$ cat src/rtl/mult_seq_pkg.sv
// Shared types and constants for the sequential 8x8 multiplier controller.
//   state_t    : controller states
//   phase_t    : partial-product phase (which nibble of a / b feeds the core)
//   operands_t : registered operand pair
//   SHIFT_TBL  : left shift applied to each phase's sub-product
package mult_seq_pkg;

   localparam int unsigned NIB_W   = 4;
   localparam int unsigned OPD_W   = 8;
   localparam int unsigned CORE_W  = 8;
   localparam int unsigned PROD_W  = 16;
   localparam int unsigned SHIFT_W = 4;
   localparam int unsigned PH_W    = 2;
   localparam int unsigned CNT_W   = 2;

   typedef enum logic [1:0] {
      ST_IDLE  = 2'd0,
      ST_ISSUE = 2'd1,
      ST_WAIT  = 2'd2,
      ST_DONE  = 2'd3
   } state_t;

   typedef enum logic [1:0] {
      PH_LL = 2'd0,
      PH_LH = 2'd1,
      PH_HL = 2'd2,
      PH_HH = 2'd3
   } phase_t;

   typedef struct packed {
      logic [OPD_W-1:0] a;
      logic [OPD_W-1:0] b;
   } operands_t;

   // Indexed by phase_t: LL=0, LH=4, HL=4, HH=8
   localparam logic [3:0][SHIFT_W-1:0] SHIFT_TBL = '{4'd8, 4'd4, 4'd4, 4'd0};

endpackage

$ cat src/rtl/mult_seq_nibble_sel.sv
// Phase -> core stimulus mux.
// Maps the running phase index (0..3) onto a partial-product phase, honouring
// the configured issue order, and selects the operand nibbles and shift.
//   i_phase_idx : running phase counter (0 = first issued phase)
//   i_en        : high while the core should be driven; outputs are 0 otherwise
//   i_ops       : registered operand pair
//   o_mul_a/b   : nibbles to the external 4x4 core
//   o_shift     : left shift for this phase's sub-product
module mult_seq_nibble_sel
   import mult_seq_pkg::*;
#(
   parameter bit ORDER_HI_FIRST = 1'b0
) (
   input  logic [PH_W-1:0]    i_phase_idx,
   input  logic               i_en,
   input  operands_t          i_ops,
   output logic [NIB_W-1:0]   o_mul_a,
   output logic [NIB_W-1:0]   o_mul_b,
   output logic [SHIFT_W-1:0] o_shift
);

   phase_t w_phase;
   logic   w_a_hi;
   logic   w_b_hi;

   always_comb begin
      // Hi-first order is the reverse sequence, i.e. 3 - idx.
      w_phase = ORDER_HI_FIRST ? phase_t'(~i_phase_idx) : phase_t'(i_phase_idx);
      w_a_hi  = (w_phase == PH_HL) || (w_phase == PH_HH);
      w_b_hi  = (w_phase == PH_LH) || (w_phase == PH_HH);
      o_mul_a = '0;
      o_mul_b = '0;
      if (i_en) begin
         o_mul_a = w_a_hi ? i_ops.a[7:4] : i_ops.a[3:0];
         o_mul_b = w_b_hi ? i_ops.b[7:4] : i_ops.b[3:0];
      end
      o_shift = SHIFT_TBL[w_phase];
   end

endmodule

$ cat src/rtl/mult8x8_seq_ctrl.sv
// Sequential 8x8 unsigned multiplier controller.
// Time-multiplexes an external 4x4 multiplier core over four partial-product
// phases and accumulates sum(sub-product << shift) into a 16-bit result.
//   clk, rst            : clock, synchronous active-high reset
//   in_valid/in_ready   : operand handshake, in_a / in_b operands
//   mul_a/mul_b, mul_p  : external core stimulus and product (MUL_LAT cycles)
//   out_valid/out_ready : result handshake, out_p product
//   busy                : high whenever the controller is not idle
module mult8x8_seq_ctrl
   import mult_seq_pkg::*;
#(
   parameter int unsigned MUL_LAT        = 0,
   parameter bit          ORDER_HI_FIRST = 1'b0
) (
   input  logic              clk,
   input  logic              rst,
   input  logic              in_valid,
   output logic              in_ready,
   input  logic [OPD_W-1:0]  in_a,
   input  logic [OPD_W-1:0]  in_b,
   output logic [NIB_W-1:0]  mul_a,
   output logic [NIB_W-1:0]  mul_b,
   input  logic [CORE_W-1:0] mul_p,
   output logic              out_valid,
   input  logic              out_ready,
   output logic [PROD_W-1:0] out_p,
   output logic              busy
);

   state_t             r_state;
   operands_t          r_ops;
   logic [PROD_W-1:0]  r_acc;
   logic [PH_W-1:0]    r_phase;
   logic [CNT_W-1:0]   r_cnt;
   logic               r_out_valid;

   logic               w_core_en;
   logic [SHIFT_W-1:0] w_shift;
   logic [PROD_W-1:0]  w_acc_sum;
   logic               w_last;
   logic               w_accept;

   // Core is only driven while a product is in flight so it stays quiet otherwise.
   assign w_core_en = (r_state == ST_ISSUE) || (r_state == ST_WAIT);

   mult_seq_nibble_sel #(
      .ORDER_HI_FIRST (ORDER_HI_FIRST)
   ) u_nibble_sel (
      .i_phase_idx (r_phase),
      .i_en        (w_core_en),
      .i_ops       (r_ops),
      .o_mul_a     (mul_a),
      .o_mul_b     (mul_b),
      .o_shift     (w_shift)
   );

   // Sub-product is zero-extended before shifting; the 16-bit sum cannot overflow.
   assign w_acc_sum = r_acc + (PROD_W'(mul_p) << w_shift);
   assign w_last    = (r_phase == PH_W'(3));

   // Accept in IDLE, or in DONE when the result leaves on the same edge.
   assign in_ready  = !rst && ((r_state == ST_IDLE) ||
                               ((r_state == ST_DONE) && out_ready));
   assign w_accept  = in_valid && in_ready;

   assign out_valid = r_out_valid;
   assign out_p     = r_acc;
   assign busy      = (r_state != ST_IDLE);

   // Controller FSM with accumulator and phase sequencing
   always_ff @(posedge clk) begin
      if (rst) begin
         r_state     <= ST_IDLE;
         r_ops       <= '0;
         r_acc       <= '0;
         r_phase     <= '0;
         r_cnt       <= '0;
         r_out_valid <= 1'b0;
      end else begin
         unique case (r_state)
            ST_IDLE: begin
               if (w_accept) begin
                  r_ops   <= '{a: in_a, b: in_b};
                  r_acc   <= '0;
                  r_phase <= '0;
                  r_state <= ST_ISSUE;
               end
            end
            ST_ISSUE: begin
               if (MUL_LAT == 0) begin
                  // Combinational core: product is ready in the issue cycle.
                  r_acc   <= w_acc_sum;
                  r_phase <= r_phase + PH_W'(1);
                  if (w_last) begin
                     r_state     <= ST_DONE;
                     r_out_valid <= 1'b1;
                  end
               end else begin
                  r_cnt   <= CNT_W'(MUL_LAT - 1);
                  r_state <= ST_WAIT;
               end
            end
            ST_WAIT: begin
               if (r_cnt == '0) begin
                  r_acc   <= w_acc_sum;
                  r_phase <= r_phase + PH_W'(1);
                  if (w_last) begin
                     r_state     <= ST_DONE;
                     r_out_valid <= 1'b1;
                  end else begin
                     r_state <= ST_ISSUE;
                  end
               end else begin
                  r_cnt <= r_cnt - CNT_W'(1);
               end
            end
            ST_DONE: begin
               if (out_ready) begin
                  r_out_valid <= 1'b0;
                  if (w_accept) begin
                     // Back-to-back: next operation starts without an idle cycle.
                     r_ops   <= '{a: in_a, b: in_b};
                     r_acc   <= '0;
                     r_phase <= '0;
                     r_state <= ST_ISSUE;
                  end else begin
                     r_state <= ST_IDLE;
                  end
               end
            end
            default: r_state <= ST_IDLE;
         endcase
      end
   end

endmodule

$ cat config.mk
export PLATFORM = asap7
export DESIGN_NAME = mult8x8_seq_ctrl
export DESIGN_NICKNAME = d
export VERILOG_FILES = /design/src/rtl/mult_seq_pkg.sv /design/src/rtl/mult_seq_nibble_sel.sv /design/src/rtl/mult8x8_seq_ctrl.sv
export SDC_FILE = /design/constraint.sdc
export NUM_CORES = 1
export LEC_CHECK = 0
export CORE_MARGIN = 0.75
export CORE_UTILIZATION = 30
export CORNER = BC
export DETAILED_ROUTE_END_ITERATION = 10
export DONT_BUFFER_PORTS = 1
export PLACE_DENSITY = 0.46
export SETUP_SLACK_MARGIN = 30.0
export SYNTH_ARGS = -nofsm -noshare
export SYNTH_HDL_FRONTEND = slang
export SYNTH_SLANG_ARGS = --single-unit
$ cat constraint.sdc
# times in ps, capacitances in fF
create_clock -name clk -period 845 [get_ports clk]
set_input_delay 84.5 -clock clk [delete_from_list [all_inputs] [get_ports clk]]
set_output_delay 84.5 -clock clk [all_outputs]
set_load 1 [all_outputs]
; Word level (Yosys, flattened, before mapping)
; Cells that the tools add are included.
[op_classes]
add_sub_neg = 3
n_lt_le_gt_ge = 1
eq_ne = 10
shift = 1
muxes = 28
bitwise = 1
n_reduce_logical = 18
[ops]
columns = operator, count
row1 = $mux W16, 5
row2 = $pmux W16 S4, 1
row3 = $pmux W16 S2, 1
row4 = $mux W4, 5
row5 = $add A16 B16 Y16, 1
row6 = $mux W2, 8
row7 = $pmux W2 S4, 2
row8 = $shl A8 B4 Y16, 1
row9 = $bmux W4 S2, 1
row10 = $eq A2 B2 Y1 const B, 4
row11 = $ne A2 B2 Y1 const B, 3
row12 = $reduce_and A2 Y1, 3
row13 = $eq A2 B1 Y1 const B, 2
row14 = $logic_not A2 Y1, 2
row15 = $logic_or A1 B1 Y1, 4
row16 = $mux W1, 4
row17 = $reduce_and A4 Y1, 1
row18 = $reduce_bool A2 Y1, 2
row19 = $logic_and A1 B1 Y1, 3
row20 = $lt A2 B3 Y1 const B, 1
row21 = $pmux W1 S3, 1
row22 = $reduce_and A3 Y1, 1
row23 = $reduce_bool A3 Y1, 1
row24 = $add A2 B1 Y2 const B, 1
row25 = 4 further kinds, 4
[totals]
register_bits = 39
input_bits = 28
output_inout_bits = 27
wordCells = 69

; Longest topological paths before layout
; Gate-level depths: netlist (run 1).
[logic_depth]
depth_word = 8
depth_mapped = 13
depth_no_buf = 11

; Hierarchy
; From an unflattened synthesis (run 1), not the netlist that was laid out.
[unflattened]
hier_cells = 455
hier_area_um2 = 51.205
[by_module_without_submodules]
columns = mod, n_inst, cells_each, area_per_inst_um2, seq_area_each_um2
row1 = mult8x8_seq_ctrl, 1, 424, 48.114, 11.372
row2 = mult_seq_nibble_sel, 1, 31, 3.091, 0.000

; Worst setup path after synthesis (run 1)
; Ideal clock, no wire load.
[synth_path]
path_kind = register to register
startpoint = register r_phase[1]
endpoint = register r_acc[14], in the netlist out_p[14]
setup_time_ps = 9.4
arrival_ps = 348.8
t_required_ps = 835.6
setup_slack_ps = 486.8
stages_incl_launch_ff = 14
n_path_buf = 3
period_less_slack_ps = 358.2
cell_sequence = DFFHQNx1 > BUFx6f > BUFx4f > BUFx2 > AND3x1 > FAx1 > OR2x2 > MAJx2 > OA33x2 > OA31x2 > OA211x2 > OA222x2 > XNOR2x1 > AO32x2
[synth_between]
elab_chain_cells = 6
[synth_lines]
columns = item, line
row1 = "start, declared", mult8x8_seq_ctrl.sv:33  ; logic [PH_W-1:0] r_phase;
row2 = "start signal, assigned", mult8x8_seq_ctrl.sv:93  ; r_phase <= r_phase + PH_W'(1);
row3 = "start signal, assigned", mult8x8_seq_ctrl.sv:106  ; r_phase <= r_phase + PH_W'(1);
row4 = $bmux W4 S2 (*), mult_seq_nibble_sel.sv:37  ; o_shift = SHIFT_TBL[w_phase];
row5 = $mux W4 (implied by the code) (*), mult_seq_nibble_sel.sv:37
row6 = $shl A8 B4 Y16 (*), mult8x8_seq_ctrl.sv:58  ; assign w_acc_sum = r_acc + (PROD_W'(mul_p) << w_shift);
row7 = $add A16 B16 Y16 (*), mult8x8_seq_ctrl.sv:58
row8 = $mux W16, mult8x8_seq_ctrl.sv:104  ; if (r_cnt == '0) begin
row9 = $pmux W16 S4 (*), mult8x8_seq_ctrl.sv:80  ; unique case (r_state)
row10 = "end signal, assigned", mult8x8_seq_ctrl.sv:92  ; r_acc <= w_acc_sum;
row11 = "end signal, assigned", mult8x8_seq_ctrl.sv:105  ; r_acc <= w_acc_sum;
row12 = "end, declared", mult8x8_seq_ctrl.sv:32  ; logic [PROD_W-1:0] r_acc;
; Mark *: on every way between the ends. The rest lies on a longest branch, timed or not. The select of a mux whose other input is x is not followed.
; A chain may end at the register's enable or synchronous reset.

; Worst setup path after layout (run 1)
; Same ends and word-level chain as after synthesis.

==> results of run 1 <==
[logic make-up (layout without fill, tap and decap cells)]
kind of cell,count (synthesis),in the layout,synth area share
xor+xnor,25,25,0.0884
simple gates,112,112,0.224
flops,39,39,0.244
buf+inv,65,50,0.0940
fa+ha+maj,10,10,0.0297
compound gates,131,131,0.320
[worst max path at each step]
stage / to / from / cells after the start
6_report: out_p[14] / r_phase[1] / 11
5_1_grt: out_p[14] / r_phase[1] / 11
4_1_cts: out_p[14] / r_phase[1] / 11
3_5_place_dp: out_p[14] / r_phase[1] / 11
3_3_place_gp: out_p[14] / r_phase[1] / 11
2_1_floorplan: out_p[14] / r_phase[1] / 13
[flip-flops by register name, indices dropped and copies added, names as in the netlist]
name       cells
out_valid      1
r_state        2
r_ops         16
r_phase        2
out_p         16
r_cnt          2
[where the power goes]
part	total [mW]	switching (mW)	internal, mW	leakage (nW)
registers	0.0871	0.00865	0.0784	6.34
clock network	0.0465	0.0295	0.0171	0.609
logic	0.0726	0.0357	0.0369	25.1
total	0.206	0.0738	0.132	32.0
[worst max-delay path, cell delays in order (launching register included)]
cell      delay [ps]
DFFHQNx1         116
AND2x2            48
AND3x1            18
FAx1              28
OR2x2             23
MAJx2             17
OA33x2            22
OA31x2            24
OA211x2           24
OA222x2           27
XNOR2x1           15
AO32x2            21
[through the flow]
stage | util | setup WS (ps) | total power [mW]
2_1_floorplan | - | 487 | 0.160
3_3_place_gp | 0.310 | 451 | 0.163
3_5_place_dp | 0.310 | 447 | 0.163
4_1_cts | 0.316 | 451 | 0.208
5_1_grt | 0.316 | 440 | 0.214
6_report | 0.316 | 452 | 0.206
[layer usage]
layer | track usage | vias to the layer above | wire (um)
M7 | 0 | - | 0
M6 | 0 | 0 | 0
M5 | 0.0219 | 0 | 47
M4 | 0.0269 | 35 | 91
M3 | 0.125 | 181 | 466
M2 | 0.138 | 1807 | 406
M1 | - | 1291 | -
[area by class of cell]
class / count / area [sq um] / area share
inverters: 42 / 1.88 / 0.0395
clock buffers: 5 / 0.510 / 0.0107
multi-input cells: 278 / 30.9 / 0.650
clock inverters: 3 / 0.292 / 0.00612
flip-flops and latches: 39 / 11.4 / 0.239
well taps: 90 / 2.62 / 0.0551
[layout by cell type (no fill, tap or decap), types with 4 or more instances in the layout]
cell      count
AND2x2       24
AND2x4        4
AND3x1       22
AND4x1        6
AO21x1       31
AO32x1        8
AOI21x1      13
BUFx4         5
DFFHQNx1     39
INVx1        39
MAJx2         9
NAND2x1      28
NOR2x1        7
OA211x2      19
OA21x2       23
OAI21x1      15
OR2x2         8
XNOR2x1       6
XNOR2x2      14
==> results.toml, run 1 <==
[hold_path]
hp-start = "rst"
whs_path_depth = 1
holdPathEnd = "r_phase[1]"
hold_path.class = "in2reg"

[logic_synthesis]
yosysSeqAreaShare = 0.244
yosys_warnings = 1
synth_nets = 411
yosys_most_used_dff = "DFFHQNx1"
ys_top_cells_by_area = "DFFHQNx1 (24%), AO21x1 (5.8%), NAND2x1 (5.2%), OA21x2 (5.0%), XNOR2x2 (4.8%)"
yosysTopAreaCell = "DFFHQNx1"
synth_top_area_frac = 0.244
syn_avg_cell_area_sq_um = 0.122
synth.top_cells.by_count = "DFFHQNx1 (39), INVx1 (39), AO21x1 (31)"
synth_area_sq_um = 46.7
yosysUniqueCellTypes = 50
synthCells = 382
ys_async_sr_fraction = 0
ys_ff_latch = 39

[cells_and_area]
fin_nets = 395
final_cell_area_sq_um = 47.6
drive_above_1_share = 0.357
num_antenna_cells = 0
final_cells = 457
fillerInstances = 722
area_growth_pct = 1.97

[setup_path]
r2r_end = "out_p[14]"
worst_r2r_path_depth = 11
r2r_slack_ps = 452
r2r_start = "r_phase[1]"
arrival_ps = 431
startpoint_type = "flip-flop"
worstSetupEndpointType = "flip-flop"
cp.required_ps = 883
critPathMaxFanout = 33
critical_path_class = "reg2reg"

[grt]
grt-ovfl-total = 0
grt_max_degree = 34
grt.total_usage = 0.0641
grt_pass1_vias = 3002
grt_pass1_wl_um = 1560

[drt]
viasPerCell = 7.25
dr_total_vias = 3314
ant_nets = 0
first_iter_violations = 84
wl_per_cell_um = 2.21
drc = 0
drt_first_pass_iters = 2
drt-total-wl_um = 1010

[sta]
finalCritPeriodShare = 0.465
hold_viol = 0
fmax_mhz = 2540
finClkSkew_ps = 2.88
slew_headroom = 0.362
tns_ps = 0
worst_pin_slew_ps = 204
setup_viol = 0
report.final.slew_viol_count = 0
timing.hold.ws_ps = 33.8
rsz0062_at_grt = "no"
final.min_clock_period_ps = 393

[pwr]
power_density_nw_per_um2 = 4330
leakagePower_nw = 32.0
vdd_drop_max_mv = 0.895

[clock_network]
cts_root_buf = "BUFx4"
cts_setup_buffers = 0
clockBufferDepth = 2
cts_tree = "done"
cts_buffers = 5
clock_latency_ps = 45
cts_resized = 0
cts.hold.buffers_added = 0
cts.sinks = 39
htreeDepth = 2
path_clk_slew_ps = 21

[floorplan]
core_area_sq_um = 151
rows = 45
die_x_um = 14.0
die_area_sq_um = 195
ios = 55
initial_utilization = 0.309
dieHeight_um = 14.0

[placed_design]
dpl.cell_count = 449
place.gp.congestion = 0.544
port_buffers = 0
dp_hpwl_um = 763
place_area_sq_um = 46.8

[outcome]
outcome = "complete, no violations"

[flow_run]
maxCapViolations = 0
Note: power is estimated with default switching activity, not from simulation.
==> inputs of run 2 (changes only) <==
==> constraint.sdc (replaced) <==
# times in ps, capacitances in fF
create_clock -name clk -period 410 [get_ports clk]
set_input_delay 41 -clock clk [delete_from_list [all_inputs] [get_ports clk]]
set_output_delay 41 -clock clk [all_outputs]
set_load 1 [all_outputs]
==> run 2 against run 1 <==
Compared with the run above:
- flip-flop and latch count did not move
- critical path depth fell by 1
- hold slack got worse by 29 ps
- clock power rose to 3.6 times the previous value
- global-route usage rose by 0.18 points
- non-clock buffer count rose by 20
- sequential share of layout area fell by 1.1 points
- die area did not move
- wire length rose by 2.1%
- combinational power rose by 120%
- first-iteration DRC count fell by 65%
==> results.toml, run 2 (synthesis gave the netlist of run 1 again) <==
[drt]
drt_first_pass_iters = 4
wl_per_cell_um = 2.17
ant_nets = 0
first_iter_violations = 29
viasPerCell = 7.12
drc = 0
drt-total-wl_um = 1030
dr_total_vias = 3398
drt-m2-wl_um = 421
m3_length_um = 501
route.m4.wl_um = 79

[pwr]
totalPowerFinal_uw = 501
clkPwrFrac = 0.335
pwr-share-seq = 0.350
p_int_uw = 350
switching_share = 0.301
power.switching_uw = 151
leakagePower_nw = 34.0
vdd_drop_max_mv = 3.33
power_density_nw_per_um2 = 10000
power_frac_comb = 0.315

[clock_network]
path_clk_slew_ps = 21
cts.hold.buffers_added = 17
cts_tree = "done"
htreeDepth = 2
cts_buffers = 5
cts_resized = 0
cts_setup_buffers = 0
cts_root_buf = "BUFx4"
cts.sinks = 39
clock_latency_ps = 44
clockBufferDepth = 2

[sta]
tns_ps = 0
fmax_mhz = 3030
setup_viol = 0
slew_headroom = 0.488
final.min_clock_period_ps = 330
finalCritPeriodShare = 0.806
rsz0062_at_grt = "no"
finClkSkew_ps = 2.65
hold_viol = 0
worst_pin_slew_ps = 164
report.final.slew_viol_count = 0

[setup_path]
critPathMaxFanout = 23
worstSetupEndpointType = "flip-flop"
arrival_ps = 366
cp.required_ps = 446
critical_path_class = "reg2reg"
worst_r2r_path_depth = 10
startpoint_type = "flip-flop"
r2r_start = "r_phase[1]"
cp_slowest_cell = "DFFHQNx1"
worstPathCellList = "BUFx3, INVx2, AND3x1, AOI21x1, XNOR2x1, OA31x2, OA211x2, OA222x2, XNOR2x1, AO32x2"
max_stage_delay_ps = 67
r2r_slack_ps = 80
critPathMostFrequentCell = "XNOR2x1"
r2r_end = "out_p[14]"

[cells_and_area]
num_antenna_cells = 0
fillerInstances = 719
final_cell_area_sq_um = 49.9
final_cell_mix = "INVx1 (39), DFFHQNx1 (39), AO21x1 (31), NAND2x1 (28), AND2x2 (24)"
fin_nets = 415
drive_above_1_share = 0.390
final_util = 0.331
area_growth_pct = 6.93

[grt]
grt_max_degree = 26
grt_pass1_wl_um = 1610
grt.total_usage = 0.0659
grt-ovfl-total = 0
grt_pass1_vias = 3168

[placed_design]
place_area_sq_um = 47.1
dp_hpwl_um = 783
port_buffers = 0
place.gp.congestion = 0.561

[floorplan]
ios = 55
die_area_sq_um = 195
core_area_sq_um = 151
initial_utilization = 0.309
dieHeight_um = 14.0
rows = 45
die_x_um = 14.0

[outcome]
outcome = "complete, no violations"

[hold_path]
hp-start = "in_valid"
hold_path.class = "in2reg"
whs_path_depth = 1
holdPathEnd = "r_state[0]"

[flow_run]
maxCapViolations = 0
run 2: cell types whose count changed in the layout (fill, tap and decap cells not counted), sizes merged:
cell,before,now
INV,45,42
BUF,5,28
run 2: through the flow:
| step | setup slack (ps) | cells | hold slack (ps) |
|---|---|---|---|
| final | 79.6 | 477 | 4.92 |
| after global routing | 70.4 | 477 | 2.23 |
| after CTS | 81.0 | 477 | 3.32 |
| after detailed placement | 78.6 | 452 | 36.5 |
| after global placement | 80.9 | 452 | 36.0 |
| after floorplan | 51.8 | 382 | 35.1 |
run 2: critical path, delay by kind of cell (launching register included):
family | cells | cell delay [ps]
xor+xnor | 2 | 36
buf+inv | 2 | 66
simple gates | 1 | 22
compound gates | 5 | 124
flops | 1 | 67
run 2: power groups by stage:
stage | sequential, mW | combinational, mW | clock, mW
6_report | 0.175 | 0.158 | 0.168
5_1_grt | 0.176 | 0.166 | 0.174
4_1_cts | 0.176 | 0.159 | 0.169
3_5_place_dp | 0.181 | 0.155 | 0
3_3_place_gp | 0.181 | 0.154 | 0
2_1_floorplan | 0.178 | 0.151 | 0
run 2: layout make-up:
type | count | area, sq um | share of cell area
clock buffer | 8 | 1.62 | 0.0324
inverter | 42 | 1.88 | 0.0377
multi-input combinational | 278 | 30.9 | 0.620
sequential | 39 | 11.4 | 0.228
tap | 90 | 2.62 | 0.0526
timing repair buffer | 20 | 1.50 | 0.0301
run 2: worst max path at each step:
stage                    start         to  slack (ps)  depth (start not counted)
floorplan           r_phase[1]  out_p[14]          52                         13
global placement    r_phase[1]  out_p[14]          81                         11
detailed placement  r_phase[1]  out_p[14]          79                         11
CTS                 r_phase[1]  out_p[14]          81                         10
global route        r_phase[1]  out_p[14]          70                         10
finish              r_phase[1]  out_p[14]          80                         10
run 2: metal layers:
layer / part of all wire / vias up / global-route usage
M2: 0.41 / 1895 / 0.143
M3: 0.48 / 146 / 0.134
M1: - / 1326 / -
M7: 0 / - / 0
M5: 0.030 / 0 / 0.0152
M6: 0 / 0 / 0
M4: 0.076 / 31 / 0.0260
==> inputs of run 3 (changes only) <==
--- a/config.mk
+++ b/config.mk
@@ -10,7 +10,7 @@
 export CORNER = BC
 export DETAILED_ROUTE_END_ITERATION = 10
 export DONT_BUFFER_PORTS = 1
-export PLACE_DENSITY = 0.46
+export PLACE_DENSITY = 0.48
 export SETUP_SLACK_MARGIN = 30.0
 export SYNTH_ARGS = -nofsm -noshare
 export SYNTH_HDL_FRONTEND = slang
==> constraint.sdc (replaced) <==
# times in ps, capacitances in fF
create_clock -name clk -period 270 [get_ports clk]
set_input_delay 27 -clock clk [delete_from_list [all_inputs] [get_ports clk]]
set_output_delay 27 -clock clk [all_outputs]
set_load 1 [all_outputs]
==> run 3 against run 2 <==
Compared with the run above:
- the flow now finishes with violations (setup timing)
- clock skew fell by 0.25 ps
- fmax up 17%
- wire length rose by 7.5%
- combinational power increased by 100%
- total power rose by 54%
- utilization rose by 5.6 points
- register-to-register slack worse by 93 ps
- via count rose by 11%
- global-route usage up 0.42 points
- highest routed layer unchanged
==> results.toml, run 3 (synthesis gave the netlist of run 1 again) <==
[drt]
dr_total_vias = 3755
wl_per_cell_um = 1.98
drt_first_pass_iters = 3
ant_nets = 0
first_iter_violations = 52
drt-total-wl_um = 1110
drc = 0
viasPerCell = 6.68

[sta]
timing.hold.ws_ps = 2.13
final.min_clock_period_ps = 283
report.final.slew_viol_count = 0
setup_viol = 10
setup_slack_ps = -13.1
worst_pin_slew_ps = 66.6
fmax_mhz = 3530
hold_viol = 0
finalCritPeriodShare = 1.05
tns_ps = -61.2
slew_headroom = 0.792
finClkSkew_ps = 2.41
rsz0062_at_grt = "yes"

[pwr]
vdd_drop_max_mv = 3.59
switching_share = 0.321
p_int_uw = 525
power.switching_uw = 248
power_frac_comb = 0.413
power_density_nw_per_um2 = 13300
leakagePower_nw = 44.2
clkPwrFrac = 0.250
pwr-share-seq = 0.337
totalPowerFinal_uw = 774

[grt]
grt.total_usage = 0.0701
grt_pass1_wl_um = 1710
grt_pass1_vias = 3462
grt-ovfl-total = 0
grt_max_degree = 25

[floorplan]
dieHeight_um = 14.0
die_area_sq_um = 195
ios = 55
core_area_sq_um = 151
rows = 45
die_x_um = 14.0
initial_utilization = 0.309

[outcome]
outcome = "finished, violations left"
violations = "setup timing"

[clock_network]
cts_root_buf = "BUFx4"
clockBufferDepth = 2
cts_buffers = 5
cts_tree = "done"
cts.sinks = 39
clock_latency_ps = 44
path_clk_slew_ps = 20
htreeDepth = 2

[placed_design]
port_buffers = 0
dp_hpwl_um = 822
place.gp.congestion = 0.545
place_area_sq_um = 51.4

[setup_path]
cp_slowest_cell = "DFFHQNx2"
crit_cells = 11
critPathMaxFanout = 3
critical_path.top_delay_family = "compound AO/OA/AOI/OAI gates"
critical_path_buf_inv_count = 0
startpoint_type = "flip-flop"
worstPathCellList = "AND2x2, AND3x1, FAx1, OR2x2, MAJx2, OA33x2, OA31x2, OA211x2, OA222x2, XNOR2x1, AO32x2"
cp.required_ps = 313
critical_path_class = "reg2reg"
arrival_ps = 327
worstSetupEndpointType = "flip-flop"
max_stage_delay_ps = 45
worst_r2r_path_depth = 11

[cells_and_area]
num_antenna_cells = 0
drive_above_1_share = 0.515
fin_nets = 500
final_common_cell = "BUFx3"
final_cell_mix = "BUFx3 (58), INVx1 (39), DFFHQNx1 (38), BUFx2 (35), AO21x1 (30)"
final_cell_area_sq_um = 58.3
area_growth_pct = 24.9
fillerInstances = 767

[hold_path]
hold_path.class = "in2reg"
whs_path_depth = 2

[flow_run]
maxCapViolations = 0
==> run 3: cell type report <==
type,count,area [sq um],area share
Timing Repair inverter,1,0.0875,0.00150
Clock buffer,7,1.06,0.0182
Multi-Input combinational cell,278,31.4,0.539
Tap cell,90,2.62,0.0450
Clock inverter,1,0.102,0.00175
Inverter,42,2.00,0.0342
Timing Repair Buffer,104,9.65,0.165
Sequential cell,39,11.4,0.195
==> run 3: power groups by stage <==
stage / Clock (mW) / Combinational, mW / Sequential [mW]
floorplan: 0 / 0.232 / 0.271
global placement: 0 / 0.279 / 0.269
detailed placement: 0 / 0.280 / 0.269
CTS: 0.196 / 0.309 / 0.261
global route: 0.203 / 0.333 / 0.261
finish: 0.193 / 0.320 / 0.260
==> run 3: per-layer routing <==
| layer | up-vias | GRT usage | wire [um] |
|---|---|---|---|
| M1 | 1497 | - | - |
| M2 | 2059 | 0.152 | 439 |
| M3 | 164 | 0.139 | 533 |
| M4 | 35 | 0.0265 | 91 |
| M5 | 0 | 0.0232 | 47 |
| M6 | 0 | 0 | 0 |
| M7 | - | 0 | 0 |
==> run 3: per-stage QoR <==
step	utilization	worst slack, ps	cells
after floorplan	-	-58.2	382
after global placement	0.340	-18.9	499
after detailed placement	0.340	-21.6	499
after CTS	0.379	-13.1	554
after global routing	0.387	-20.4	562
final	0.387	-13.1	562
==> run 3: final timing paths <==
path                                 start          to  slack [ps]
worst max-delay path            r_phase[1]   out_p[14]         -13
worst min-delay path              in_valid  r_state[0]           2
worst max register to register  r_phase[1]   out_p[14]         -13
worst min register to register    out_p[8]    out_p[8]          36
==> run 3: what timing repair did <==
action                                 in CTS  in global routing
gates resized for setup                    17                  8
hold buffers                               35                  0
setup endpoints to repair                  11                 11
endpoints found under the hold margin      23                  0
pin swaps                                  10                 19
setup buffers                              11                  7
gates cloned                                1                  1
